The PDK used here is ASAP7 with modified .lib files: the timing, capacitance and power values were changed, while the .lef, .gds and wire RC files are unchanged. All results below are for the modified .lib, and differ from what the original PDK gives.

## src/rtl/palette_pkg.sv

```systemverilog
// palette_pkg
// Shared types and constants for the programmable palette lookup.
//   fade_state_t    : states of the brightness fade machine
//   rgb_t           : one 8-bit-per-channel palette colour
//   DEFAULT_PALETTE : the 16 colours the table holds after reset
//   BRIGHT_MAX      : full brightness (colours pass through unscaled)
package palette_pkg;

    typedef enum logic [1:0] {
        IDLE     = 2'd0,
        FADE_IN  = 2'd1,
        FADE_OUT = 2'd2
    } fade_state_t;

    typedef struct packed {
        logic [7:0] red;
        logic [7:0] green;
        logic [7:0] blue;
    } rgb_t;

    localparam logic [7:0] BRIGHT_MAX = 8'd255;

    // Entries 14 and 15 are intentionally the same brown; this matches the
    // fixed decoder this table replaces.
    localparam rgb_t DEFAULT_PALETTE [16] = '{
        '{8'hFF, 8'h00, 8'hFF},
        '{8'h00, 8'h00, 8'h00},
        '{8'hFF, 8'hFF, 8'hFF},
        '{8'hFF, 8'hC9, 8'h0E},
        '{8'h26, 8'h34, 8'hD9},
        '{8'hED, 8'h1C, 8'h24},
        '{8'h80, 8'h00, 8'hFF},
        '{8'hFF, 8'h7F, 8'h27},
        '{8'h88, 8'h00, 8'h15},
        '{8'hE6, 8'hCE, 8'hC1},
        '{8'h00, 8'hA2, 8'hE8},
        '{8'h00, 8'h80, 8'h00},
        '{8'h5E, 8'h00, 8'h0E},
        '{8'h22, 8'hB1, 8'h4C},
        '{8'h7E, 8'h4F, 8'h34},
        '{8'h7E, 8'h4F, 8'h34}
    };

endpackage

```

## src/rtl/palette_fader.sv

```systemverilog
// palette_fader
// Global brightness register with a timed fade-in / fade-out machine.
//   clk, reset                 : clock, synchronous active-high reset
//   bright_set_en/_val         : direct brightness load (highest priority)
//   fade_in_start              : ramp brightness up to BRIGHT_MAX
//   fade_out_start             : ramp brightness down to 0
//   brightness                 : current brightness
//   fade_busy                  : machine is mid-fade
//   fade_done                  : one-cycle pulse when a fade hits its limit
module palette_fader
    import palette_pkg::*;
#(
    parameter int FADE_DIV  = 65536,
    parameter int FADE_STEP = 4
) (
    input  logic       clk,
    input  logic       reset,
    input  logic       bright_set_en,
    input  logic [7:0] bright_set_val,
    input  logic       fade_in_start,
    input  logic       fade_out_start,
    output logic [7:0] brightness,
    output logic       fade_busy,
    output logic       fade_done
);

    localparam int               DIV_W    = (FADE_DIV > 1) ? $clog2(FADE_DIV) : 1;
    localparam logic [DIV_W-1:0] DIV_LAST = DIV_W'(FADE_DIV - 1);
    localparam logic [7:0]       STEP_B   = 8'(FADE_STEP);

    fade_state_t      state;
    logic [DIV_W-1:0] divider;
    logic             upSat;
    logic             downSat;

    // Saturation tests are done in int so a step larger than the headroom
    // never wraps the 8-bit brightness.
    assign upSat     = (int'(brightness) + FADE_STEP) >= int'(BRIGHT_MAX);
    assign downSat   = int'(brightness) <= FADE_STEP;
    assign fade_busy = (state != IDLE);

    // Single fade machine. Priority: direct load, then fade-in start, then
    // fade-out start, then normal stepping. A start that finds brightness
    // already at its target completes immediately with a done pulse.
    always_ff @(posedge clk) begin
        if (reset) begin
            state      <= IDLE;
            brightness <= BRIGHT_MAX;
            divider    <= '0;
            fade_done  <= 1'b0;
        end else begin
            fade_done <= 1'b0;
            if (bright_set_en) begin
                brightness <= bright_set_val;
                state      <= IDLE;
                divider    <= '0;
            end else if (fade_in_start) begin
                divider <= '0;
                if (brightness == BRIGHT_MAX) begin
                    state     <= IDLE;
                    fade_done <= 1'b1;
                end else begin
                    state <= FADE_IN;
                end
            end else if (fade_out_start) begin
                divider <= '0;
                if (brightness == 8'd0) begin
                    state     <= IDLE;
                    fade_done <= 1'b1;
                end else begin
                    state <= FADE_OUT;
                end
            end else if (state != IDLE) begin
                if (divider == DIV_LAST) begin
                    divider <= '0;
                    if (state == FADE_IN) begin
                        if (upSat) begin
                            brightness <= BRIGHT_MAX;
                            state      <= IDLE;
                            fade_done  <= 1'b1;
                        end else begin
                            brightness <= brightness + STEP_B;
                        end
                    end else begin
                        if (downSat) begin
                            brightness <= 8'd0;
                            state      <= IDLE;
                            fade_done  <= 1'b1;
                        end else begin
                            brightness <= brightness - STEP_B;
                        end
                    end
                end else begin
                    divider <= divider + DIV_W'(1);
                end
            end
        end
    end

endmodule

```

## src/rtl/palette_lut.sv

```systemverilog
// palette_lut
// Writable colour-code to RGB lookup with a 2-stage pipeline, global
// brightness scaling and a transparency flag for the key colour.
//   clk, reset                  : clock, synchronous active-high reset
//   pix_valid_in, pix_code      : pixel code to look up
//   wr_en, wr_addr, wr_red/green/blue : table write port
//   bright_set_en/_val, fade_in_start, fade_out_start : brightness control
//   pix_valid_out, red/green/blue, transparent : result, 2 cycles later
//   brightness, fade_busy, fade_done : fade machine status
module palette_lut
    import palette_pkg::*;
#(
    parameter int CODE_W    = 4,
    parameter int COLOR_W   = 8,
    parameter int FADE_DIV  = 65536,
    parameter int FADE_STEP = 4,
    parameter int KEY_CODE  = 0
) (
    input  logic               clk,
    input  logic               reset,
    input  logic               pix_valid_in,
    input  logic [CODE_W-1:0]  pix_code,
    input  logic               wr_en,
    input  logic [CODE_W-1:0]  wr_addr,
    input  logic [COLOR_W-1:0] wr_red,
    input  logic [COLOR_W-1:0] wr_green,
    input  logic [COLOR_W-1:0] wr_blue,
    input  logic               bright_set_en,
    input  logic [7:0]         bright_set_val,
    input  logic               fade_in_start,
    input  logic               fade_out_start,
    output logic               pix_valid_out,
    output logic [COLOR_W-1:0] red,
    output logic [COLOR_W-1:0] green,
    output logic [COLOR_W-1:0] blue,
    output logic               transparent,
    output logic [7:0]         brightness,
    output logic               fade_busy,
    output logic               fade_done
);

    localparam int DEPTH = 2 ** CODE_W;
    localparam int PW    = COLOR_W + 9;

    logic [COLOR_W-1:0] tabRed   [DEPTH];
    logic [COLOR_W-1:0] tabGreen [DEPTH];
    logic [COLOR_W-1:0] tabBlue  [DEPTH];

    logic               s1Valid;
    logic [COLOR_W-1:0] s1Red;
    logic [COLOR_W-1:0] s1Green;
    logic [COLOR_W-1:0] s1Blue;
    logic               s1Transp;

    // (c * (b+1)) >> 8: brightness 255 is an exact pass-through, 0 is black.
    function automatic logic [COLOR_W-1:0] scaleChan(input logic [COLOR_W-1:0] c,
                                                     input logic [7:0] b);
        logic [PW-1:0] prod;
        prod = PW'(c) * PW'({1'b0, b} + 9'd1);
        return prod[COLOR_W+7:8];
    endfunction

    palette_fader #(
        .FADE_DIV  (FADE_DIV),
        .FADE_STEP (FADE_STEP)
    ) u_fader (
        .clk            (clk),
        .reset          (reset),
        .bright_set_en  (bright_set_en),
        .bright_set_val (bright_set_val),
        .fade_in_start  (fade_in_start),
        .fade_out_start (fade_out_start),
        .brightness     (brightness),
        .fade_busy      (fade_busy),
        .fade_done      (fade_done)
    );

    // Palette table. Reset reloads the default colours (entries beyond the
    // first 16 become black) and overrides any write in the same cycle.
    always_ff @(posedge clk) begin
        if (reset) begin
            for (int i = 0; i < DEPTH; i++) begin
                tabRed[i]   <= (i < 16) ? COLOR_W'(DEFAULT_PALETTE[i % 16].red)   : '0;
                tabGreen[i] <= (i < 16) ? COLOR_W'(DEFAULT_PALETTE[i % 16].green) : '0;
                tabBlue[i]  <= (i < 16) ? COLOR_W'(DEFAULT_PALETTE[i % 16].blue)  : '0;
            end
        end else if (wr_en) begin
            tabRed[wr_addr]   <= wr_red;
            tabGreen[wr_addr] <= wr_green;
            tabBlue[wr_addr]  <= wr_blue;
        end
    end

    // Lookup pipeline. Stage 1 reads the table before any same-cycle write
    // lands, so a simultaneous write/lookup returns the old colour. Stage 2
    // scales with whatever brightness is current as the pixel passes through.
    // Data registers only move with their valid, so they hold when idle.
    always_ff @(posedge clk) begin
        if (reset) begin
            s1Valid       <= 1'b0;
            s1Red         <= '0;
            s1Green       <= '0;
            s1Blue        <= '0;
            s1Transp      <= 1'b0;
            pix_valid_out <= 1'b0;
            red           <= '0;
            green         <= '0;
            blue          <= '0;
            transparent   <= 1'b0;
        end else begin
            s1Valid       <= pix_valid_in;
            pix_valid_out <= s1Valid;
            if (pix_valid_in) begin
                s1Red    <= tabRed[pix_code];
                s1Green  <= tabGreen[pix_code];
                s1Blue   <= tabBlue[pix_code];
                s1Transp <= (pix_code == CODE_W'(KEY_CODE));
            end
            if (s1Valid) begin
                red         <= scaleChan(s1Red, brightness);
                green       <= scaleChan(s1Green, brightness);
                blue        <= scaleChan(s1Blue, brightness);
                transparent <= s1Transp;
            end
        end
    end

endmodule

```

## config.mk

```make
export PLATFORM = asap7
export DESIGN_NAME = palette_lut
export DESIGN_NICKNAME = d
export VERILOG_FILES = /design/src/rtl/palette_pkg.sv /design/src/rtl/palette_fader.sv /design/src/rtl/palette_lut.sv
export SDC_FILE = /design/constraint.sdc
export NUM_CORES = 1
export LEC_CHECK = 0
export BUFFER_PORTS_ARGS = -buffer_cell BUFx2_ASAP7_75t_R
export CAP_MARGIN = 20
export CELL_PAD_IN_SITES_DETAIL_PLACEMENT = 2
export CELL_PAD_IN_SITES_GLOBAL_PLACEMENT = 2
export CORE_MARGIN = 0.5
export CORE_UTILIZATION = 45
export CORNER = WC
export CTS_CLUSTER_DIAMETER = 20
export DETAILED_ROUTE_END_ITERATION = 7
export HOLD_SLACK_MARGIN = 15.0
export PLACE_DENSITY = 0.91
export SLEW_MARGIN = 20
export SYNTH_ARGS = -nofsm -noshare
export SYNTH_HDL_FRONTEND = slang
export SYNTH_SLANG_ARGS = --single-unit
export WC_NLDM_LIB_FILES = /design/modified/asap7sc7p5t_AO_RVT_SS_nldm_211120.lib /design/modified/asap7sc7p5t_INVBUF_RVT_SS_nldm_220122.lib /design/modified/asap7sc7p5t_OA_RVT_SS_nldm_211120.lib /design/modified/asap7sc7p5t_SIMPLE_RVT_SS_nldm_211120.lib /design/modified/asap7sc7p5t_SEQ_RVT_SS_nldm_220123.lib
```

## constraint.sdc

```tcl
# times in ps, capacitances in fF
create_clock -name clk -period 2840 [get_ports clk]
set_clock_uncertainty 10 [all_clocks]
set_input_delay 142 -clock clk [delete_from_list [all_inputs] [get_ports clk]]
set_output_delay 142 -clock clk [all_outputs]
set_load 3 [all_outputs]
```

## asap7_excerpts/config.mk

```make
# Some lines of asap7/config.mk
# A value set with ?= is a default, which the design's own settings replace.
export DONT_USE_CELLS          = *x1p*_ASAP7* *xp*_ASAP7*
export DONT_USE_CELLS          += SDF* ICG*
export IO_PLACER_H             ?= M4
export IO_PLACER_V             ?= M5
export MIN_ROUTING_LAYER       ?= M2
export MIN_CLK_ROUTING_LAYER   ?= M4
export MAX_ROUTING_LAYER       ?= M7
```

## asap7_excerpts/tech.lef

```lef
# Some lines of asap7/lef/asap7_tech_1x_201209.lef
LAYER M2
  TYPE ROUTING ;
  DIRECTION HORIZONTAL ;
  WIDTH 0.018 ;
  PITCH 0.045 0.036 ;
END M2
LAYER M3
  TYPE ROUTING ;
  DIRECTION VERTICAL ;
  PITCH 0.036 ;
  WIDTH 0.018 ;
END M3
LAYER M4
  TYPE ROUTING ;
  DIRECTION HORIZONTAL ;
  PITCH 0.048 ;
  WIDTH 0.024 ;
END M4
LAYER M5
  TYPE ROUTING ;
  DIRECTION VERTICAL ;
  PITCH 0.048 ;
  WIDTH 0.024 ;
END M5
LAYER M6
  TYPE ROUTING ;
  DIRECTION HORIZONTAL ;
  PITCH 0.064 ;
  WIDTH 0.032 ;
END M6
LAYER M7
  TYPE ROUTING ;
  DIRECTION VERTICAL ;
  PITCH 0.064 ;
  WIDTH 0.032 ;
  TYPE ROUTING ;
  DIRECTION VERTICAL ;
END M7
# Some lines of asap7/lef/asap7sc7p5t_28_R_1x_220121a.lef
SITE asap7sc7p5t
  CLASS CORE ;
  SIZE 0.054 BY 0.270 ;
END asap7sc7p5t
```

## asap7_excerpts/setRC.tcl

```tcl
# Some lines of asap7/setRC.tcl
# kohm/um and fF/um, for estimates until the routed wires are extracted.
set_layer_rc -layer M2 -resistance 4.62311E-02 -capacitance 1.84542E-01
set_layer_rc -layer M3 -resistance 3.63251E-02 -capacitance 1.53955E-01
set_layer_rc -layer M4 -resistance 2.03083E-02 -capacitance 1.89434E-01
set_layer_rc -layer M5 -resistance 1.93005E-02 -capacitance 1.71593E-01
set_layer_rc -layer M6 -resistance 1.18619E-02 -capacitance 1.76146E-01
set_layer_rc -layer M7 -resistance 1.25311E-02 -capacitance 1.47030E-01
set_wire_rc -signal -resistance 3.23151E-02 -capacitance 1.73323E-01
set_wire_rc -clock -resistance 5.13971E-02 -capacitance 1.44549E-01
```

## asap7_excerpts/modified/cells.lib

```liberty
/* modified .lib: these are not the original PDK's values */
/* Excerpt of the modified library that the flow read. It holds, for a selection of cell families,
   the type with the most instances after synthesis (run 1). Some cells of the worst setup path
   after synthesis (run 1) are included. Some of that path's arcs have their delay table, with only
   the index points near the path's slews and loads. Where several tables fit an arc's edges, the
   slowest sets its delay; tables that set no delay on this path are left out. Further tables are
   examples, with their first few index points only. Units and nominal conditions, the same in each
   file, are given once. Everything else is left out. */
/* /design/modified/asap7sc7p5t_AO_RVT_SS_nldm_211120.lib (modified) */
library (asap7sc7p5t_AO_RVT_SS_nldm_211120) {
  delay_model : table_lookup;
  capacitive_load_unit (1,ff);
  leakage_power_unit : "1pW";
  time_unit : "1ps";
  voltage_unit : "1V";
  nom_voltage : 0.63;
  lu_table_template (delay_template_7x7_x1) {
    variable_1 : input_net_transition;
    variable_2 : total_output_net_capacitance;
  }
  cell (AO21x1_ASAP7_75t_R) {
    area : 0.08748;
    leakage_power () {
      value : 1228.59;
    }
    pin (Y) {
      direction : output;
      function : "(A1 * A2) + (B)";
    }
    pin (A1) {
      direction : input;
      capacitance : 0.442475;
    }
    pin (A2) {
      direction : input;
      capacitance : 0.454297;
    }
    pin (B) {
      direction : input;
      capacitance : 0.455061;
    }
  }
  cell (AOI22x1_ASAP7_75t_R) {
    area : 0.1458;
    pin (Y) {
      direction : output;
      function : "(!A1 * !B1) + (!A1 * !B2) + (!A2 * !B1) + (!A2 * !B2)";
      timing () {
        related_pin : "B2";
        timing_sense : negative_unate;
        timing_type : combinational;
        when : "(!A1 * A2 * B1)";
        cell_rise (delay_template_7x7_x1) {
          index_1 ("10, 20, 40");
          index_2 ("0.72, 1.44, 2.88");
          values ( \
            "13.6832, 17.1021, 23.7779", \
            "15.4572, 18.8957, 25.6155", \
            "18.5299, 22.333, 29.1498" \
          );
        }
      }
    }
    pin (A1) {
      direction : input;
      capacitance : 0.849384;
    }
    pin (A2) {
      direction : input;
      capacitance : 0.964997;
    }
    pin (B1) {
      direction : input;
      capacitance : 0.77497;
    }
    pin (B2) {
      direction : input;
      capacitance : 0.892981;
    }
  }
}
/* /design/modified/asap7sc7p5t_INVBUF_RVT_SS_nldm_220122.lib (modified) */
library (asap7sc7p5t_INVBUF_RVT_SS_nldm_211120) {
  lu_table_template (delay_template_7x7_x1) {
    variable_1 : input_net_transition;
    variable_2 : total_output_net_capacitance;
  }
  cell (BUFx2_ASAP7_75t_R) {
    area : 0.0729;
    leakage_power () {
      value : 905.232;
    }
    pin (Y) {
      direction : output;
      function : "A";
      timing () {
        related_pin : "A";
        timing_sense : positive_unate;
        timing_type : combinational;
        cell_fall (delay_template_7x7_x1) {
          index_1 ("10, 20, 40, 80");
          index_2 ("1.44, 2.88, 5.76");
          values ( \
            "39.9054, 46.2052, 56.9639", \
            "44.8234, 51.1455, 61.8898", \
            "54.3853, 60.7179, 71.4194", \
            "69.4771, 76.2294, 87.3427" \
          );
        }
      }
    }
    pin (A) {
      direction : input;
      capacitance : 0.42546;
    }
  }
  cell (INVx1_ASAP7_75t_R) {
    area : 0.04374;
    leakage_power () {
      value : 381.865;
    }
    pin (Y) {
      direction : output;
      function : "!A";
      timing () {
        related_pin : "A";
        timing_sense : negative_unate;
        timing_type : combinational;
        cell_fall (delay_template_7x7_x1) {
          index_1 ("40, 80");
          index_2 ("1.44, 2.88");
          values ( \
            "25.1808, 34.1589", \
            "34.5127, 47.1097" \
          );
        }
      }
    }
    pin (A) {
      direction : input;
      capacitance : 0.497739;
    }
  }
}
/* /design/modified/asap7sc7p5t_OA_RVT_SS_nldm_211120.lib (modified) */
library (asap7sc7p5t_OA_RVT_SS_nldm_211120) {
  lu_table_template (delay_template_7x7_x1) {
    variable_1 : input_net_transition;
    variable_2 : total_output_net_capacitance;
  }
  power_lut_template (power_template_7x7_x1) {
    variable_1 : input_transition_time;
    variable_2 : total_output_net_capacitance;
  }
  cell (OA211x2_ASAP7_75t_R) {
    area : 0.11664;
    pin (Y) {
      direction : output;
      function : "(A1 * B * C) + (A2 * B * C)";
      timing () {
        related_pin : "A2";
        timing_sense : positive_unate;
        timing_type : combinational;
        cell_fall (delay_template_7x7_x1) {
          index_1 ("10, 20, 40");
          index_2 ("1.44, 2.88, 5.76");
          values ( \
            "49.0064, 54.9998, 64.4806", \
            "51.4037, 57.3829, 66.9068", \
            "57.0847, 63.0634, 72.573" \
          );
        }
      }
    }
    pin (A1) {
      direction : input;
      capacitance : 0.389165;
    }
    pin (A2) {
      direction : input;
      capacitance : 0.414007;
    }
    pin (B) {
      direction : input;
      capacitance : 0.31385;
    }
    pin (C) {
      direction : input;
      capacitance : 0.322634;
    }
  }
  cell (OA21x2_ASAP7_75t_R) {
    area : 0.10206;
    leakage_power () {
      value : 1971.59;
    }
    pin (Y) {
      direction : output;
      function : "(A1 * B) + (A2 * B)";
      internal_power () {
        related_pin : "B";
        when : "(!A1 * A2)";
        rise_power (power_template_7x7_x1) {
          index_1 ("5, 10");
          index_2 ("1.44, 2.88");
          values ( \
            "0.141784, 0.148012", \
            "0.1398, 0.145809" \
          );
        }
      }
    }
    pin (A1) {
      direction : input;
      capacitance : 0.441184;
    }
    pin (A2) {
      direction : input;
      capacitance : 0.466915;
    }
    pin (B) {
      direction : input;
      capacitance : 0.457183;
    }
  }
}
/* /design/modified/asap7sc7p5t_SIMPLE_RVT_SS_nldm_211120.lib (modified) */
library (asap7sc7p5t_SIMPLE_RVT_SS_nldm_211120) {
  lu_table_template (delay_template_7x7_x1) {
    variable_1 : input_net_transition;
    variable_2 : total_output_net_capacitance;
  }
  power_lut_template (power_template_7x7_x1) {
    variable_1 : input_transition_time;
    variable_2 : total_output_net_capacitance;
  }
  cell (AND2x2_ASAP7_75t_R) {
    area : 0.08748;
    pin (Y) {
      direction : output;
      function : "(A * B)";
      timing () {
        related_pin : "B";
        timing_sense : positive_unate;
        timing_type : combinational;
        cell_fall (delay_template_7x7_x1) {
          index_1 ("20, 40, 80");
          index_2 ("1.44, 2.88, 5.76");
          values ( \
            "41.4616, 47.2436, 57.0569", \
            "50.3191, 55.9951, 65.6971", \
            "64.023, 70.2203, 80.3184" \
          );
        }
      }
    }
    pin (A) {
      direction : input;
      capacitance : 0.443021;
    }
    pin (B) {
      direction : input;
      capacitance : 0.485484;
    }
  }
  cell (AND3x1_ASAP7_75t_R) {
    area : 0.08748;
    leakage_power () {
      value : 1010.23;
    }
    pin (Y) {
      direction : output;
      function : "(A * B * C)";
    }
    pin (A) {
      direction : input;
      capacitance : 0.543181;
    }
    pin (B) {
      direction : input;
      capacitance : 0.506022;
    }
    pin (C) {
      direction : input;
      capacitance : 0.50524;
    }
  }
  cell (FAx1_ASAP7_75t_R) {
    area : 0.20412;
    leakage_power () {
      value : 2126.81;
    }
    pin (CON) {
      direction : output;
      function : "(!A * !B) + (!A * !CI) + (!B * !CI)";
    }
    pin (SN) {
      direction : output;
      function : "(A * B * !CI) + (A * !B * CI) + (!A * B * CI) + (!A * !B * !CI)";
      timing () {
        related_pin : "CON";
        timing_sense : negative_unate;
        timing_type : combinational_fall;
        when : "(A * B * !CI)";
        cell_fall (delay_template_7x7_x1) {
          index_1 ("40, 80");
          index_2 ("0.72, 1.44");
          values ( \
            "22.5803, 28.3477", \
            "30.1136, 38.0835" \
          );
        }
      }
    }
    pin (A) {
      direction : input;
      capacitance : 1.76549;
    }
    pin (B) {
      direction : input;
      capacitance : 1.93176;
    }
    pin (CI) {
      direction : input;
      capacitance : 1.46591;
    }
  }
  cell (NAND2x1_ASAP7_75t_R) {
    area : 0.08748;
    leakage_power () {
      value : 907.711;
    }
    pin (Y) {
      direction : output;
      function : "(!A) + (!B)";
      timing () {
        related_pin : "A";
        timing_sense : negative_unate;
        timing_type : combinational;
        cell_rise (delay_template_7x7_x1) {
          index_1 ("5, 10");
          index_2 ("0.72, 1.44");
          values ( \
            "19.776, 26.0467", \
            "21.9483, 28.2728" \
          );
        }
      }
    }
    pin (A) {
      direction : input;
      capacitance : 0.971144;
    }
    pin (B) {
      direction : input;
      capacitance : 0.970666;
    }
  }
  cell (NOR2x1_ASAP7_75t_R) {
    area : 0.08748;
    leakage_power () {
      value : 1109.07;
    }
    pin (Y) {
      direction : output;
      function : "(!A * !B)";
      timing () {
        related_pin : "A";
        timing_sense : negative_unate;
        timing_type : combinational;
        cell_fall (delay_template_7x7_x1) {
          index_1 ("40, 80");
          index_2 ("2.88, 5.76");
          values ( \
            "33.8026, 46.8728", \
            "46.2445, 61.5908" \
          );
        }
      }
    }
    pin (A) {
      direction : input;
      capacitance : 0.864989;
    }
    pin (B) {
      direction : input;
      capacitance : 0.879202;
    }
  }
  cell (OR3x1_ASAP7_75t_R) {
    area : 0.08748;
    leakage_power () {
      value : 697.009;
    }
    pin (Y) {
      direction : output;
      function : "(A) + (B) + (C)";
      timing () {
        related_pin : "B";
        timing_sense : positive_unate;
        timing_type : combinational;
        cell_fall (delay_template_7x7_x1) {
          index_1 ("20, 40, 80");
          index_2 ("0.72, 1.44");
          values ( \
            "47.4442, 53.185", \
            "51.9707, 57.7267", \
            "59.7693, 65.7566" \
          );
        }
      }
      internal_power () {
        related_pin : "C";
        rise_power (power_template_7x7_x1) {
          index_1 ("5, 10, 20");
          index_2 ("0.72, 1.44, 2.88");
          values ( \
            "0.0645734, 0.0668895, 0.0687163", \
            "0.0632827, 0.0655995, 0.0675493", \
            "0.0601174, 0.0620675, 0.0641232" \
          );
        }
      }
    }
    pin (A) {
      direction : input;
      capacitance : 0.417376;
    }
    pin (B) {
      direction : input;
      capacitance : 0.388286;
    }
    pin (C) {
      direction : input;
      capacitance : 0.388682;
    }
  }
  cell (XNOR2x2_ASAP7_75t_R) {
    area : 0.16038;
    leakage_power () {
      value : 2886.36;
    }
    pin (Y) {
      direction : output;
      function : "(A * B) + (!A * !B)";
      timing () {
        related_pin : "A";
        timing_sense : negative_unate;
        timing_type : combinational;
        when : "!B";
        cell_fall (delay_template_7x7_x1) {
          index_1 ("20, 40");
          index_2 ("1.44, 2.88");
          values ( \
            "55.4017, 60.9167", \
            "61.5027, 67.0042" \
          );
        }
      }
    }
    pin (A) {
      direction : input;
      capacitance : 1.04654;
    }
    pin (B) {
      direction : input;
      capacitance : 0.996198;
    }
  }
}
/* /design/modified/asap7sc7p5t_SEQ_RVT_SS_nldm_220123.lib (modified) */
library (asap7sc7p5t_SEQ_RVT_SS_nldm_220123) {
  lu_table_template (delay_template_7x7) {
    variable_1 : input_net_transition;
    variable_2 : total_output_net_capacitance;
  }
  power_lut_template (passive_power_template_7x1) {
    variable_1 : input_transition_time;
  }
  cell (DFFHQNx1_ASAP7_75t_R) {
    area : 0.2916;
    leakage_power () {
      value : 1637.08;
    }
    pin (QN) {
      direction : output;
      function : "IQN";
      timing () {
        related_pin : "CLK";
        timing_sense : non_unate;
        timing_type : rising_edge;
        cell_fall (delay_template_7x7) {
          index_1 ("5, 10");
          index_2 ("0.72, 1.44");
          values ( \
            "86.8686, 97.3369", \
            "89.1528, 99.6157" \
          );
        }
      }
    }
    pin (CLK) {
      direction : input;
      capacitance : 0.464504;
      internal_power () {
        when : "(!D * !QN)";
        fall_power (passive_power_template_7x1) {
          index_1 ("5, 10, 20");
          values ( \
            "0.47838, 0.476151, 0.471808" \
          );
        }
      }
    }
    pin (D) {
      direction : input;
      capacitance : 0.545715;
    }
    ff (IQN,IQNN) {
      clocked_on : "CLK";
      next_state : "!D";
    }
  }
}
```

(results with the modified .lib)
[After elaboration in Yosys (flattened, before gate mapping)]
Memory sizes are Yosys's and may differ from the RTL's. A register that Yosys moved wholly into a read port is not among the register bits.
Index checks and enable logic that the tools add are counted.
Cells by class
  $add $sub $neg: 5
  $mul: 3
  $lt $le $gt $ge: 2
  equal/unequal tests: 6
  muxes and demuxes: 41
  reductions and logical operators: 15
Operators with widths (count)
  8-bit two-way mux: 11
  8-bit by 17-bit multiplier with 16-bit output: 2
  32-bit by 9-bit greater-or-equal comparator with 1-bit output (second input constant): 1
  8-bit OR reduction: 3
  1-bit two-way mux: 18
  16-bit by 1-bit adder with 16-bit output (second input constant): 1
  16-bit equality test (second input constant): 1
  8-bit by 9-bit multiplier with 16-bit output: 1
  16-bit two-way mux: 1
  2-bit two-way mux: 8
  4-bit two-way mux: 3
  8-bit by 1-bit adder with 9-bit output (second input constant): 1
  8-bit by 3-bit adder with 9-bit output (second input constant): 1
  8-bit by 3-bit adder with 8-bit output (second input constant): 1
  8-bit equality test (second input constant): 1
  8-bit by 3-bit less-or-equal comparator with 1-bit output (second input constant): 1
  8-bit zero test: 1
  4-bit AND reduction: 2
  8-bit by 3-bit subtractor with 8-bit output (second input constant): 1
  2-bit nonzero test: 3
  3-bit nonzero test: 2
  4-bit zero test: 1
  2-bit inequality test (second input constant): 2
  4-bit by 3-bit inequality test with 1-bit output (second input constant): 1
  4 further kinds: 4
Word-level totals
  flip-flop bits (word level): 55
  bits in writable memories: 384
  bits of input ports: 47
  output and inout port bits: 36
  logic and storage cells: 86
  memories: 3
Memory list
  tabBlue: depth 16, bits a word 8, read ports 1, clocked after Yosys merged registers in 1, wr ports 16, RTL line palette_lut.sv:47  | logic [COLOR_W-1:0] tabBlue [DEPTH];
  tabGreen: depth 16, bits a word 8, read ports 1, clocked after Yosys merged registers in 1, wr ports 16, RTL line palette_lut.sv:46  | logic [COLOR_W-1:0] tabGreen [DEPTH];
  tabRed: depth 16, bits a word 8, read ports 1, clocked after Yosys merged registers in 1, wr ports 16, RTL line palette_lut.sv:45  | logic [COLOR_W-1:0] tabRed [DEPTH];

[Logic depth before layout (Yosys ltp)]
Gate-level depths: netlist (run 1).
  word-level depth: 9
  mapped depth: 25

[Modules after synthesis]
A second synthesis (run 1) with hierarchy kept.
Unflattened totals
  cell total of the unflattened synthesis: 3554
  area, all modules: 427.107 µm²
Modules (own cells, without submodules)
  palette_lut: instances 1, cells an instance 3353, area an instance 402.306 µm², sequential area each 127.138 µm²
  palette_fader: instances 1, cells an instance 201, area an instance 24.801 µm², sequential area each 7.873 µm²

[Worst setup path after synthesis (run 1)]
No wires, ideal clock.
  kind: register to register
  start: register u_fader.brightness[0]
  end: register red[4]
  arrival: 1339.7 ps
  slack: 1478.4 ps
  cell stages (with the launch flop): 25
  clock period less this slack: 1361.6 ps
  cell sequence: DFFHQNx1 BUFx3 OR5x1 BUFx3 NOR2x1 AND2x2 BUFx2 NOR2x1 BUFx2 AND2x2 FAx1 INVx1 FAx1 INVx1 FAx1 XNOR2x2 XNOR2x2 OR2x2 BUFx2 OR3x1 AOI22x1 OR2x2 XNOR2x2 OA211x2 BUFx2
On the way
  word-level cells in the longest chain between the ends: 2
Ends and longest elaborated chain
  from (decl): RTL line palette_fader.sv:22  | output logic [7:0] brightness,
  from (signal assigned): RTL line palette_fader.sv:54  | brightness <= bright_set_val;
  from (signal assigned): RTL line palette_fader.sv:82  | brightness <= brightness + STEP_B;
  from (signal assigned): RTL line palette_fader.sv:90  | brightness <= brightness - STEP_B;
  8-bit by 1-bit adder with 9-bit output: RTL line palette_lut.sv:59  | prod = PW'(c) * PW'({1'b0, b} + 9'd1);
  8-bit by 17-bit multiplier with 16-bit output: RTL line palette_lut.sv:59
  to (signal assigned): RTL line palette_lut.sv:120  | red <= scaleChan(s1Red, brightness);
  to (decl): RTL line palette_lut.sv:33  | output logic [COLOR_W-1:0] red,
Every way passes these cells.
A chain may end at the register's enable or synchronous reset.

[Worst setup path after layout (run 1)]
  start: register u_fader.brightness[2]
  end: register blue[6]
On the way
  word-level cells in the longest chain between the ends: 2
Ends and longest elaborated chain
  8-bit by 1-bit adder with 9-bit output: RTL line palette_lut.sv:59
  8-bit by 9-bit multiplier with 16-bit output: RTL line palette_lut.sv:59
  to (signal assigned): RTL line palette_lut.sv:122  | blue <= scaleChan(s1Blue, brightness);
  to (decl): RTL line palette_lut.sv:35  | output logic [COLOR_W-1:0] blue,
Every way passes these cells.

[Cells and area after synthesis (run 1), for the excerpt's cell types]
Cells by type
  DFFHQNx1: count 463, area 135.011 µm²
  INVx1: count 459, area 20.077 µm²
  OA21x2: count 413, area 42.151 µm²
  BUFx2: count 356, area 25.952 µm²
  OR3x1: count 341, area 29.831 µm²
  OA211x2: count 243, area 28.344 µm²
  NAND2x1: count 238, area 20.820 µm²
  NOR2x1: count 148, area 12.947 µm²
  AO21x1: count 142, area 12.422 µm²
  FAx1: count 98, area 20.004 µm²
  AND3x1: count 77, area 6.736 µm²
  AND2x2: count 73, area 6.386 µm²
  XNOR2x2: count 64, area 10.264 µm²
  AOI22x1: count 13, area 1.895 µm²
  types not in the excerpt (27): count 399, area 48.770 µm²
  total: count 3527, area 421.610 µm²

[Worst setup path after synthesis (run 1), arc by arc]
No wires, ideal clock.
Start of the path
  kind: register to register
  clock arrival at the launching flip-flop: 0.0 ps
Arc by arc
  DFFHQNx1: timing arc CLK->QN, edges rise->fall, slew at the input 0.0 ps, load 0.49 fF, cell delay 81.3 ps
  BUFx3: timing arc A->Y, edges fall->fall, slew at the input 34.8 ps, load 5.91 fF, cell delay 60.6 ps
  OR5x1: timing arc E->Y, edges fall->fall, slew at the input 36.9 ps, load 0.49 fF, cell delay 77.1 ps
  BUFx3: timing arc A->Y, edges fall->fall, slew at the input 24.6 ps, load 4.20 fF, cell delay 51.2 ps
  NOR2x1: timing arc B->Y, edges fall->rise, slew at the input 29.4 ps, load 2.04 fF, cell delay 26.2 ps
  AND2x2: timing arc B->Y, edges rise->rise, slew at the input 36.6 ps, load 3.70 fF, cell delay 57.3 ps
  BUFx2: timing arc A->Y, edges rise->rise, slew at the input 44.9 ps, load 6.03 fF, cell delay 73.2 ps
  NOR2x1: timing arc A->Y, edges rise->fall, slew at the input 66.0 ps, load 4.29 fF, cell delay 49.0 ps
  BUFx2: timing arc A->Y, edges fall->fall, slew at the input 55.9 ps, load 4.85 fF, cell delay 74.3 ps
  AND2x2: timing arc B->Y, edges fall->fall, slew at the input 43.8 ps, load 1.93 fF, cell delay 53.6 ps
  FAx1: timing arc B->CON, edges fall->rise, slew at the input 22.3 ps, load 1.54 fF, cell delay 44.1 ps
  FAx1: timing arc CON->SN, edges rise->fall, slew at the input 72.7 ps, load 0.50 fF, cell delay 26.4 ps
  [3 not listed]
  INVx1: timing arc A->Y, edges rise->fall, slew at the input 48.8 ps, load 1.47 fF, cell delay 27.4 ps
  FAx1: timing arc CI->SN, edges fall->fall, slew at the input 28.5 ps, load 2.37 fF, cell delay 106.2 ps
  XNOR2x2: timing arc B->Y, edges fall->rise, slew at the input 77.5 ps, load 1.40 fF, cell delay 59.0 ps
  XNOR2x2: timing arc A->Y, edges rise->fall, slew at the input 22.6 ps, load 2.56 fF, cell delay 60.5 ps
  OR2x2: timing arc B->Y, edges fall->fall, slew at the input 24.3 ps, load 0.43 fF, cell delay 37.9 ps
  BUFx2: timing arc A->Y, edges fall->fall, slew at the input 13.2 ps, load 3.47 fF, cell delay 49.9 ps
  OR3x1: timing arc B->Y, edges fall->fall, slew at the input 33.5 ps, load 0.89 fF, cell delay 51.9 ps
  AOI22x1: timing arc B2->Y, edges fall->rise, slew at the input 24.0 ps, load 0.35 fF, cell delay 14.3 ps
  OR2x2: timing arc A->Y, edges rise->rise, slew at the input 16.7 ps, load 1.00 fF, cell delay 30.3 ps
  XNOR2x2: timing arc B->Y, edges rise->fall, slew at the input 15.0 ps, load 0.41 fF, cell delay 49.9 ps
  OA211x2: timing arc A2->Y, edges fall->fall, slew at the input 13.7 ps, load 0.43 fF, cell delay 45.7 ps
  BUFx2: timing arc A->Y, edges fall->fall, slew at the input 18.9 ps, load 0.54 fF, cell delay 40.3 ps
End of the path
  arrival: 1339.7 ps
  data required time: 2818.1 ps
  slack: 1478.4 ps

(results with the modified .lib)
==> impl_metrics.toml, run 1 <==
[place]
dpl-instance-area_sq_um = 415.7
gpl.final_weighted_congestion = 0.5817
io_buffer_count = 82
dp.final_hpwl_mm = 7.526

[detailed_routing]
drtIter0Drc = 690
drcViolationCount = 0
wl_m3_mm = 6.265
detail_route.wl_per_cell_um = 3.142
via_count = 31265
routed_wl_mm = 11.56
wl_m4_um = 903
post_drt_via_cell_ratio = 8.498
final_antenna_violating_net_count = 0
total_routed_wire_length_on_the_m2_layer_mm = 4.192
drt_first_pass_iters = 7

[global_route]
globalRoutem2Util_pct = 30.17
grt_first_pass_wirelength_mm = 17.05
grt_util_all_layers_pct = 13.60
global_route.usage.m3_pct = 31.42
globalRoute.busiestLayer = "M3"
grt_pass1_vias = 29354
global_route.overflow_total = 0
gr-usage-m4_pct = 1.835
pin_count_of_the_biggest_net_entering_global_routing = 85

[final_layout]
finalNetCount = 3517
n_antenna_cell = 0
layout-drive-gt1-share_pct = 34.25
layout-area-overhead-vs-synth_pct = 2.680
core_occupancy_in_the_finished_layout_pct = 46.42
final.fill_count = 5913
final_design_area_no_fill_sq_um = 432.9

[critical_path]
slowest_stage = "DFFHQNx1_ASAP7_75t_R"
critical_path.startpoint_type = "flip-flop"
rr_endpoint = "blue[6]$_SDFFE_PP0P_"
crit_top_cell = "FAx1_ASAP7_75t_R"
timing.critical_path.cells = "BUFx3, BUFx3, OR5x1, NOR2x1, AND2x2, NOR2x1, AND2x2, FAx1, INVx1, FAx1, INVx1, FAx1, INVx1, FAx1, XOR2x2, NAND2x1, AO221x1, AO21x1, AND3x1, OA22x2, XNOR2x2, AOI21x1"
reg2reg_from = "u_fader.brightness[2]$_SDFFE_PP1P_"
setup.reg_to_reg.worst_slack_ps = 1364
timing.critical_path.depth = 22
startpoint_to_endpoint_class_of_the_critical_path = "reg2reg"
critPathArrivalTime_ps = 1613
largest_stage_delay_worst_path_ps = 133
crit_required_ps = 2977
cp_num_buf_inv = 5
critical_path.top_delay_family = "simple AND/OR/NAND/NOR gates"
max_fanout_on_critical_path = 15
cell_depth_of_the_worst_flop_to_flop_path = 22
cp-end-kind = "flip-flop"

[sta]
setup_viol_count_final = 0
achievable-frequency_ghz = 0.6776
final_max_slew_viol_count = 0
setup_total_negative_slack_ps = 0
rsz0062_at_grt = "no"
slew_headroom_pct = 18.06
finalWorstPathRequiredPeriod_ps = 1476
final.period_utilization_pct = 51.96
tightest_slew_ps = 262.2
report.final.hold_viol_count = 0

[synth]
dominant_synthesized_flop_cell = "DFFHQNx1_ASAP7_75t_R"
yosysWarnings = 1
postSynth.asyncResetShare_pct = 0
post_synth_instance_area_sq_um = 421.6
synth-seq-area-share_pct = 32.02
synth_nets = 3672
synthesis.instances = 3527
synth.avg_cell_area_sq_um = 0.1195
ys_ff_latch = 463
yosysUniqueCellTypes = 41

[clocking]
tritoncts = "done"
cts_made_buffers = 34
root_buffer = "BUFx8_ASAP7_75t_R"
cts.reportedPaths.clkPinSlew_ps = 29
clk_latency_ps = 189
cts_max_path_buffers = 3
htree_levels = 2
clock-sinks = 463

[die]
rows = 113
starting_utilization_of_the_core_area_pct = 45.21
io_pins = 83
dieHeight_um = 31.61
chipWidth_um = 31.61
core_region_area_sq_um = 932.5
fp.dieArea_sq_um = 999.1

[hold_path]
worst_hold_path_type = "in2reg"
timing.hold.worst_path_depth = 2
hold_path.startpoint = "wr_green[7]"
holdPathEnd = "tabGreen[2][7]$_SDFFCE_PN1P_"

[power]
power_density_nw_per_um2 = 1007
leakage_nw = 3771
vdd.ir_drop.worst_v = 0.0005894

[run_status]
outcome = "finished clean"

[run]
max_cap_viol_count = 0
## logic make-up after synthesis
kind of cell               synth area share, %
and+or+nand+nor                          20.55
adders and majority gates                5.585
DFF                                      32.02
buffers and inverters                    11.06
AOI/OAI and AO/OA                        27.43
xor gates and xnor gates                 3.354
## routing by layer
layer	share of wire (%)	up-vias
M7	0.017	-
M4	7.8	166
M5	1.6	4
M3	54	1594
M2	36	18300
M6	0.043	2
M1	-	11199
## layout make-up
class	count	area, sq um	share of cell area [%]
Clock buffer	44	11.49	2.654
Timing Repair Buffer	171	15.35	3.546
Tap cell	283	8.252	1.906
Sequential cell	463	135.1	31.20
Multi-Input combinational cell	2242	240.0	55.44
Clock inverter	16	2.449	0.5658
Inverter	460	20.31	4.691
## stage by stage
step / cells / worst slack, ps / hold WS, ps / total power [mW]
finish: 3679 / 1364 / 25.49 / 0.4360
global route: 3679 / 1301 / 15.17 / 0.4476
CTS: 3660 / 1413 / 15.01 / 0.4354
detailed placement: 3592 / 1425 / 88.17 / 0.3064
global placement: 3590 / 1460 / 87.57 / 0.3035
floorplan: 3527 / 1478 / 80.63 / 0.2925
## power by group
part | total (mW) | internal, mW | leakage, nW | switching, mW
combinational | 0.129 | 0.0569 | 2940 | 0.0693
sequential | 0.173 | 0.168 | 697 | 0.00429
clock | 0.134 | 0.0737 | 134 | 0.0600
total | 0.436 | 0.299 | 3770 | 0.134
## how the worst max path moves through the flow
stage,start,to,slack (ps)
floorplan,u_fader.brightness[0]$_SDFFE_PP1P_,red[4]$_SDFFE_PP0P_,1478
global placement,u_fader.brightness[2]$_SDFFE_PP1P_,blue[6]$_SDFFE_PP0P_,1460
detailed placement,u_fader.brightness[2]$_SDFFE_PP1P_,blue[6]$_SDFFE_PP0P_,1425
CTS,u_fader.brightness[2]$_SDFFE_PP1P_,blue[6]$_SDFFE_PP0P_,1413
global route,u_fader.brightness[2]$_SDFFE_PP1P_,blue[6]$_SDFFE_PP0P_,1301
finish,u_fader.brightness[2]$_SDFFE_PP1P_,blue[6]$_SDFFE_PP0P_,1364
## sequential cells by signal (all words and copies together) (netlist names)
register	flops
s1Transp	1
s1Valid	1
tabRed	128
blue	8
pix_valid_out	1
s1Red	8
u_fader.fade_done	1
u_fader.state	2
u_fader.brightness	8
s1Green	8
tabGreen	128
s1Blue	8
red	8
tabBlue	128
transparent	1
green	8
u_fader.divider	16
## synthesized netlist by cell type, types with 7 or more instances
cell type | n | area, sq um
FAx1_ASAP7_75t_R | 98 | 20.00
NAND2x1_ASAP7_75t_R | 238 | 20.82
BUFx2_ASAP7_75t_R | 356 | 25.95
XNOR2x2_ASAP7_75t_R | 64 | 10.26
INVx1_ASAP7_75t_R | 459 | 20.08
AO21x1_ASAP7_75t_R | 142 | 12.42
XOR2x2_ASAP7_75t_R | 22 | 3.528
NOR3x1_ASAP7_75t_R | 7 | 1.123
AND4x1_ASAP7_75t_R | 16 | 1.633
DFFHQNx1_ASAP7_75t_R | 463 | 135.0
AND2x2_ASAP7_75t_R | 73 | 6.386
AO221x1_ASAP7_75t_R | 16 | 2.333
OR4x1_ASAP7_75t_R | 11 | 1.123
OAI22x1_ASAP7_75t_R | 10 | 1.458
MAJx2_ASAP7_75t_R | 27 | 3.543
OA211x2_ASAP7_75t_R | 243 | 28.34
NOR2x1_ASAP7_75t_R | 148 | 12.95
AOI21x1_ASAP7_75t_R | 17 | 1.983
OR2x2_ASAP7_75t_R | 57 | 4.986
AOI22x1_ASAP7_75t_R | 13 | 1.895
OA21x2_ASAP7_75t_R | 413 | 42.15
OAI21x1_ASAP7_75t_R | 164 | 19.13
OR3x1_ASAP7_75t_R | 341 | 29.83
AND3x1_ASAP7_75t_R | 77 | 6.736
## worst reg2reg max path, stage by stage, from the launching register on
cell                  delay, ps
DFFHQNx1_ASAP7_75t_R        133
BUFx3_ASAP7_75t_R            77
BUFx3_ASAP7_75t_R            61
OR5x1_ASAP7_75t_R           106
NOR2x1_ASAP7_75t_R           42
AND2x2_ASAP7_75t_R           97
NOR2x1_ASAP7_75t_R          110
AND2x2_ASAP7_75t_R           85
FAx1_ASAP7_75t_R             58
INVx1_ASAP7_75t_R            29
FAx1_ASAP7_75t_R             54
INVx1_ASAP7_75t_R            32
FAx1_ASAP7_75t_R             86
INVx1_ASAP7_75t_R            28
FAx1_ASAP7_75t_R            116
XOR2x2_ASAP7_75t_R           70
NAND2x1_ASAP7_75t_R          34
AO221x1_ASAP7_75t_R          26
AO21x1_ASAP7_75t_R           17
AND3x1_ASAP7_75t_R           58
OA22x2_ASAP7_75t_R           45
XNOR2x2_ASAP7_75t_R          53
AOI21x1_ASAP7_75t_R          12
## cells in the final DEF, fill, tap and decap left out, types with 5 or more instances in the layout
master,instances
DFFHQNx1_ASAP7_75t_R,459
INVx1_ASAP7_75t_R,452
OA21x2_ASAP7_75t_R,413
OR3x1_ASAP7_75t_R,341
OA211x2_ASAP7_75t_R,243
NAND2x1_ASAP7_75t_R,238
OAI21x1_ASAP7_75t_R,164
NOR2x1_ASAP7_75t_R,148
AO21x1_ASAP7_75t_R,142
FAx1_ASAP7_75t_R,98
BUFx2_ASAP7_75t_R,94
AND3x1_ASAP7_75t_R,77
AND2x2_ASAP7_75t_R,73
XNOR2x2_ASAP7_75t_R,64
OR2x2_ASAP7_75t_R,57
BUFx3_ASAP7_75t_R,57
BUFx16f_ASAP7_75t_R,31
MAJx2_ASAP7_75t_R,27
XOR2x2_ASAP7_75t_R,22
AOI21x1_ASAP7_75t_R,17
AO221x1_ASAP7_75t_R,16
AND4x1_ASAP7_75t_R,16
BUFx6f_ASAP7_75t_R,14
AOI22x1_ASAP7_75t_R,13
OR4x1_ASAP7_75t_R,11
OAI22x1_ASAP7_75t_R,10
INVx3_ASAP7_75t_R,10
NOR3x1_ASAP7_75t_R,7
BUFx8_ASAP7_75t_R,7
OA22x2_ASAP7_75t_R,6
AO22x1_ASAP7_75t_R,6
BUFx5_ASAP7_75t_R,5
## repair_timing
| action | 4_1_cts | 5_1_grt |
|---|---|---|
| endpoints found under the hold margin | 18 | 12 |
| hold buffers | 8 | 7 |
| resized for setup | 0 | 0 |
| setup buffers | 0 | 0 |
Power figures use the tool's default switching activity.
==> run 2, diff against run 1 <==
--- a/config.mk
+++ b/config.mk
@@ -5,17 +5,18 @@
 export SDC_FILE = /design/constraint.sdc
 export NUM_CORES = 1
 export LEC_CHECK = 0
+export ABC_AREA = 1
 export BUFFER_PORTS_ARGS = -buffer_cell BUFx2_ASAP7_75t_R
 export CAP_MARGIN = 20
 export CELL_PAD_IN_SITES_DETAIL_PLACEMENT = 2
 export CELL_PAD_IN_SITES_GLOBAL_PLACEMENT = 2
 export CORE_MARGIN = 0.5
-export CORE_UTILIZATION = 45
+export CORE_UTILIZATION = 37
 export CORNER = WC
 export CTS_CLUSTER_DIAMETER = 20
 export DETAILED_ROUTE_END_ITERATION = 7
 export HOLD_SLACK_MARGIN = 15.0
-export PLACE_DENSITY = 0.91
+export PLACE_DENSITY = 0.81
 export SLEW_MARGIN = 20
 export SYNTH_ARGS = -nofsm -noshare
 export SYNTH_HDL_FRONTEND = slang
==> constraint.sdc (replaced) <==
# times in ps, capacitances in fF
create_clock -name clk -period 1300 [get_ports clk]
set_clock_uncertainty 10 [all_clocks]
set_input_delay 65 -clock clk [delete_from_list [all_inputs] [get_ports clk]]
set_output_delay 65 -clock clk [all_outputs]
set_load 3 [all_outputs]
(results with the modified .lib)
==> impl_metrics.toml, run 2 <==
[die]
dieHeight_um = 34.08
io_pins = 83
core_region_area_sq_um = 1087
fp.dieArea_sq_um = 1161
chipWidth_um = 34.08
starting_utilization_of_the_core_area_pct = 37.24
rows = 122

[detailed_routing]
via_count = 29925
drtIter0Drc = 512
wl_m4_um = 829
drt_first_pass_iters = 6
drcViolationCount = 0
wl_m3_mm = 5.788
detail_route.wl_per_cell_um = 2.939
final_antenna_violating_net_count = 0
post_drt_via_cell_ratio = 7.834
total_routed_wire_length_on_the_m2_layer_mm = 4.492
routed_wl_mm = 11.23

[synth]
synthesis.instances = 3411
synth.avg_cell_area_sq_um = 0.1187
synth.top_cells.by_area = "DFFHQNx1_ASAP7_75t_R, AOI22x1_ASAP7_75t_R, AO21x1_ASAP7_75t_R"
yosysWarnings = 1
yosysMostFrequentCell = "INVx1_ASAP7_75t_R"
dominant_synthesized_flop_cell = "DFFHQNx1_ASAP7_75t_R"
yosysUniqueCellTypes = 43
postSynth.asyncResetShare_pct = 0
post_synth_instance_area_sq_um = 404.8
synth_nets = 3556
netlist_top_cells_count = "INVx1_ASAP7_75t_R, AO21x1_ASAP7_75t_R, DFFHQNx1_ASAP7_75t_R"
synth_top_area_share_pct = 33.35
synth-seq-area-share_pct = 33.35
post-synth-top-area-cell = "DFFHQNx1_ASAP7_75t_R"
ys_ff_latch = 463

[sta]
setup_viol_count_final = 0
slew_headroom_pct = 20.76
report.final.hold_viol_count = 0
final.period_utilization_pct = 92.25
rsz0062_at_grt = "no"
finalWorstPathRequiredPeriod_ps = 1199
final_max_slew_viol_count = 0
whs_ps = 19.26
tightest_slew_ps = 253.6
setup_total_negative_slack_ps = 0
achievable-frequency_ghz = 0.8338

[global_route]
grt_pass1_vias = 28309
global_route.overflow_total = 0
grt_first_pass_wirelength_mm = 16.63
grt_util_all_layers_pct = 11.60
pin_count_of_the_biggest_net_entering_global_routing = 84

[power]
power_density_nw_per_um2 = 2205
vdd.ir_drop.worst_v = 0.0009088
leakage_nw = 3078

[critical_path]
max_fanout_on_critical_path = 12
critical_path.startpoint_type = "flip-flop"
crit_required_ps = 1446
cp-end-kind = "flip-flop"
startpoint_to_endpoint_class_of_the_critical_path = "reg2reg"
critPathArrivalTime_ps = 1345

[hold_path]
worst_hold_path_type = "in2reg"

[place]
dpl-instance-area_sq_um = 406.7
dp.final_hpwl_mm = 7.140
gpl.final_weighted_congestion = 0.5470
io_buffer_count = 82

[final_layout]
layout.cells.most_common = "INVx1_ASAP7_75t_R"
core_occupancy_in_the_finished_layout_pct = 39.98
commonest_cells_after_routing_fill_and_taps_aside = "INVx1_ASAP7_75t_R, AO21x1_ASAP7_75t_R, DFFHQNx1_ASAP7_75t_R, AOI22x1_ASAP7_75t_R, NOR2x1_ASAP7_75t_R"
finalNetCount = 3635
layout-drive-gt1-share_pct = 17.90
layout_top_registers = "tabBlue: 128 flops, tabGreen: 128 flops, tabRed: 128 flops"
final_design_area_no_fill_sq_um = 434.5
n_antenna_cell = 0
layout-area-overhead-vs-synth_pct = 7.333

[run_status]
outcome = "finished clean"

[clocking]
cts_made_buffers = 34
tritoncts = "done"
cts.reportedPaths.clkPinSlew_ps = 29
clk_latency_ps = 194
htree_levels = 2
cts_max_path_buffers = 3
clock-sinks = 463
root_buffer = "BUFx8_ASAP7_75t_R"

[run]
max_cap_viol_count = 0
[run 2: changes by cell type after synthesis, sizes merged, moves of 50 or more]
cell,previous run,this run
OA211,243,3
OR3,341,35
NOR2,148,263
XNOR2,66,16
AO21,142,483
AOI21,17,108
INV,460,811
NAND2,239,32
AOI22,13,391
AND3,77,140
BUF,362,270
OA21,413,46
OAI21,164,29
[run 2: path summary, 6_finish.rpt]
path / depth (start not counted) / start / slack [ps] / to
max: 22 / u_fader.brightness[2]$_SDFFE_PP1P_ / 101 / red[7]$_SDFFE_PP0P_
min: 5 / wr_green[1] / 19 / tabGreen[9][1]$_SDFFCE_PN1P_
max reg2reg: 22 / u_fader.brightness[2]$_SDFFE_PP1P_ / 101 / red[7]$_SDFFE_PP0P_
min reg2reg: 1 / tabBlue[0][2]$_SDFFCE_PN1P_ / 75 / tabBlue[0][2]$_SDFFCE_PN1P_
[run 2: area by class of cell]
| cell class | instances | area [sq um] |
|---|---|---|
| clock buffers | 45 | 11.61 |
| flip-flops and latches | 463 | 135.0 |
| inverters | 811 | 36.06 |
| multi-input cells | 1867 | 213.4 |
| fillers | 6747 | 652.4 |
| repair buffers | 313 | 26.55 |
| clock inverters | 15 | 2.916 |
| well taps | 306 | 8.923 |
[run 2: through the flow]
| step | instances | total power [mW] | setup WS (ps) |
|---|---|---|---|
| 2_1_floorplan | 3411 | 0.6306 | 163.7 |
| 3_3_place_gp | 3589 | 0.6627 | 139.1 |
| 6_report | 3820 | 0.9579 | 100.7 |
| 5_1_grt | 3820 | 0.9879 | 35.09 |
| 3_5_place_dp | 3591 | 0.6676 | 97.01 |
| 4_1_cts | 3814 | 0.9608 | 89.44 |
[run 2: cell families (layout without fill, tap and decap cells)]
logic type,count (synthesis),in the layout,share of synthesized area [%]
flops,463,463,33.35
compound gates,1121,1121,32.15
buf+inv,1081,1184,13.93
simple gates,583,583,13.05
fa+ha+maj,99,99,4.974
xor+xnor,64,64,2.543
[run 2: critical path, stage by stage (launching register included)]
cell and delay [ps]:
DFFHQNx1_ASAP7_75t_R 152, NOR2x2_ASAP7_75t_R 60, INVx1_ASAP7_75t_R 43, OA21x2_ASAP7_75t_R 40, AO21x1_ASAP7_75t_R 71, BUFx3_ASAP7_75t_R 90, NOR2x1_ASAP7_75t_R 29, FAx1_ASAP7_75t_R 67
INVx1_ASAP7_75t_R 35, FAx1_ASAP7_75t_R 58, INVx1_ASAP7_75t_R 33, FAx1_ASAP7_75t_R 77, INVx1_ASAP7_75t_R 30, FAx1_ASAP7_75t_R 102, NAND2x1_ASAP7_75t_R 66, AND2x2_ASAP7_75t_R 60
AND2x2_ASAP7_75t_R 40, AOI21x1_ASAP7_75t_R 18, INVx1_ASAP7_75t_R 26, AOI21x1_ASAP7_75t_R 15, AOI21x1_ASAP7_75t_R 12, INVx1_ASAP7_75t_R 17, AOI21x1_ASAP7_75t_R 12
[run 2: power breakdown]
group / total [mW] / internal (mW) / switching (mW)
clock: 0.298 / 0.164 / 0.134
sequential: 0.373 / 0.364 / 0.00855
combinational: 0.287 / 0.112 / 0.173
total: 0.958 / 0.639 / 0.316
[run 2: metal layers]
metal | vias to the layer above | GRT usage (%) | part of all wire (%)
M1 | 10938 | - | -
M2 | 17575 | 27.40 | 40
M3 | 1306 | 25.58 | 52
M4 | 106 | 1.666 | 7.4
M5 | 0 | 1.091 | 1.0
M6 | 0 | 0 | 0
M7 | - | 0 | 0
[run 2: repair_timing]
item | CTS | global route
setup buffers | 0 | 0
hold buffers | 163 | 0
hold endpoints to repair | 440 | 0
gates resized for setup | 0 | 0
==> run 3, diff against run 2 <==
--- a/config.mk
+++ b/config.mk
@@ -15,6 +15,7 @@
 export CORNER = WC
 export CTS_CLUSTER_DIAMETER = 20
 export DETAILED_ROUTE_END_ITERATION = 7
+export GPL_TIMING_DRIVEN = 0
 export HOLD_SLACK_MARGIN = 15.0
 export PLACE_DENSITY = 0.81
 export SLEW_MARGIN = 20
(results with the modified .lib)
==> impl_metrics.toml, run 3 (synthesis gave the netlist of run 2 again) <==
[power]
leakage_nw = 3127
totalPowerFinal_uw = 958.6
power_density_nw_per_um2 = 2167
vdd.ir_drop.worst_v = 0.0008295

[final_layout]
n_antenna_cell = 0
layout_top_registers = "tabBlue: 128 flops, tabGreen: 128 flops, tabRed: 128 flops"
layout-drive-gt1-share_pct = 21.00
final_design_area_no_fill_sq_um = 442.3
final.fill_count = 6878
layout.cells.non_filler = 3978
commonest_cells_after_routing_fill_and_taps_aside = "INVx1_ASAP7_75t_R, AO21x1_ASAP7_75t_R, DFFHQNx1_ASAP7_75t_R, BUFx2_ASAP7_75t_R, AOI22x1_ASAP7_75t_R"
layout.cells.most_common = "INVx1_ASAP7_75t_R"
core_occupancy_in_the_finished_layout_pct = 40.69
finalNetCount = 3795
layout-area-overhead-vs-synth_pct = 9.260

[clocking]
post-cts-setup-buffer-count = 0
clk_latency_ps = 189
cts.reportedPaths.clkPinSlew_ps = 31
root_buffer = "BUFx8_ASAP7_75t_R"
cts_made_buffers = 34
cts_max_path_buffers = 3
htree_levels = 2
clock-sinks = 463
tritoncts = "done"

[critical_path]
critPathArrivalTime_ps = 1354
startpoint_to_endpoint_class_of_the_critical_path = "reg2reg"
max_fanout_on_critical_path = 10
critical_path.startpoint_type = "flip-flop"
cp-end-kind = "flip-flop"
reg2reg_from = "u_fader.brightness[2]$_SDFFE_PP1P_"
start_point_of_the_critical_path = "u_fader.brightness[2]$_SDFFE_PP1P_"
crit_required_ps = 1442

[die]
starting_utilization_of_the_core_area_pct = 37.24
dieHeight_um = 34.08
core_region_area_sq_um = 1087
io_pins = 83
rows = 122
chipWidth_um = 34.08
fp.dieArea_sq_um = 1161

[sta]
setup_total_negative_slack_ps = 0
final.period_utilization_pct = 93.20
tightest_slew_ps = 217.0
rsz0062_at_grt = "no"
achievable-frequency_ghz = 0.8254
slew_headroom_pct = 32.20
setup_viol_count_final = 0
finalWorstPathRequiredPeriod_ps = 1212
report.final.hold_viol_count = 0
final_max_slew_viol_count = 0
whs_ps = 27.96
timing.final.ws_setup_ps = 88.39

[detailed_routing]
wl_m4_um = 807
drcViolationCount = 0
drtIter0Drc = 562
total_routed_wire_length_on_the_m2_layer_mm = 4.695
routed_wl_mm = 12.05
detail_route.wl_per_cell_um = 3.029
via_count = 30151
post_drt_via_cell_ratio = 7.579
final_antenna_violating_net_count = 0
drt_first_pass_iters = 4
wl_m3_mm = 6.360

[global_route]
global_route.overflow_total = 0
pin_count_of_the_biggest_net_entering_global_routing = 21
grt_first_pass_wirelength_mm = 17.58
grt_pass1_vias = 28700
grt_util_all_layers_pct = 12.52

[run_status]
outcome = "finished clean"

[place]
io_buffer_count = 62
dpl-instance-area_sq_um = 418.2
dp.cells = 3779
dp_slack_ps = 13.91
gpl.final_weighted_congestion = 0.5945
dp.final_hpwl_mm = 9.263

[hold_path]
hold_path.startpoint = "wr_green[1]"
worst_hold_path_type = "in2reg"

[run]
max_cap_viol_count = 0
==> run 3: cell count changes in the layout (fill, tap and decap cells not counted), moves of 3 or more <==
cell,delta
INVx1_ASAP7_75t_R,+15
BUFx2_ASAP7_75t_R,+199
BUFx3_ASAP7_75t_R,-11
BUFx6f_ASAP7_75t_R,-24
INVx3_ASAP7_75t_R,-3
INVx2_ASAP7_75t_R,-12
==> run 3: final timing paths <==
check	end	slack, ps	cells past startpoint
max	red[7]$_SDFFE_PP0P_	88	23
min	tabGreen[9][1]$_SDFFCE_PN1P_	28	5
max reg2reg	red[7]$_SDFFE_PP0P_	88	23
min reg2reg	u_fader.divider[15]$_SDFFE_PP0P_	75	1
==> run 3: area by class of cell <==
cell class | instances | area (sq um) | share of cell area, %
plain buffers | 267 | 20.44 | 4.622
clock buffers | 42 | 11.17 | 2.525
clock inverters | 16 | 2.522 | 0.5703
inverters | 811 | 35.79 | 8.093
multi-input cells | 1867 | 213.4 | 48.25
flip-flops and latches | 463 | 135.0 | 30.53
well taps | 306 | 8.923 | 2.018
repair buffers | 206 | 15.02 | 3.396
==> run 3: worst max-delay path: stages (launching register included) <==
cell and delay, ps:
DFFHQNx1_ASAP7_75t_R 104, BUFx6f_ASAP7_75t_R 56, NOR3x1_ASAP7_75t_R 50, NOR2x1_ASAP7_75t_R 35, INVx2_ASAP7_75t_R 45, BUFx3_ASAP7_75t_R 88, BUFx3_ASAP7_75t_R 96, NOR2x1_ASAP7_75t_R 44
FAx1_ASAP7_75t_R 62, INVx1_ASAP7_75t_R 31, FAx1_ASAP7_75t_R 52, INVx1_ASAP7_75t_R 30, FAx1_ASAP7_75t_R 75, INVx1_ASAP7_75t_R 27, FAx1_ASAP7_75t_R 94, NAND2x1_ASAP7_75t_R 62
AND2x2_ASAP7_75t_R 62, AND2x2_ASAP7_75t_R 42, AOI21x1_ASAP7_75t_R 19, INVx1_ASAP7_75t_R 28, AOI21x1_ASAP7_75t_R 16, AOI21x1_ASAP7_75t_R 12, INVx1_ASAP7_75t_R 16, AOI21x1_ASAP7_75t_R 12
==> run 3: report_power, final <==
part | total, mW | switching, mW | leakage (nW) | internal, mW
Clock | 0.291 | 0.133 | 132 | 0.158
Sequential | 0.368 | 0.00341 | 693 | 0.364
Combinational | 0.300 | 0.183 | 2300 | 0.115
==> run 3: repair_timing <==
| item | in CTS | in global routing |
|---|---|---|
| gates resized for setup | 0 | 4 |
| setup endpoints to repair | 0 | 11 |
| hold buffers | 142 | 2 |
| endpoints found under the hold margin | 337 | 2 |
==> run 3: per-layer routing <==
metal	share of wire, %	up-vias	track usage, %
M1	-	11251	-
M2	39	17570	28.92
M3	53	1202	28.11
M4	6.7	128	1.504
M5	1.6	0	1.527
M6	0	0	0
M7	0	-	0
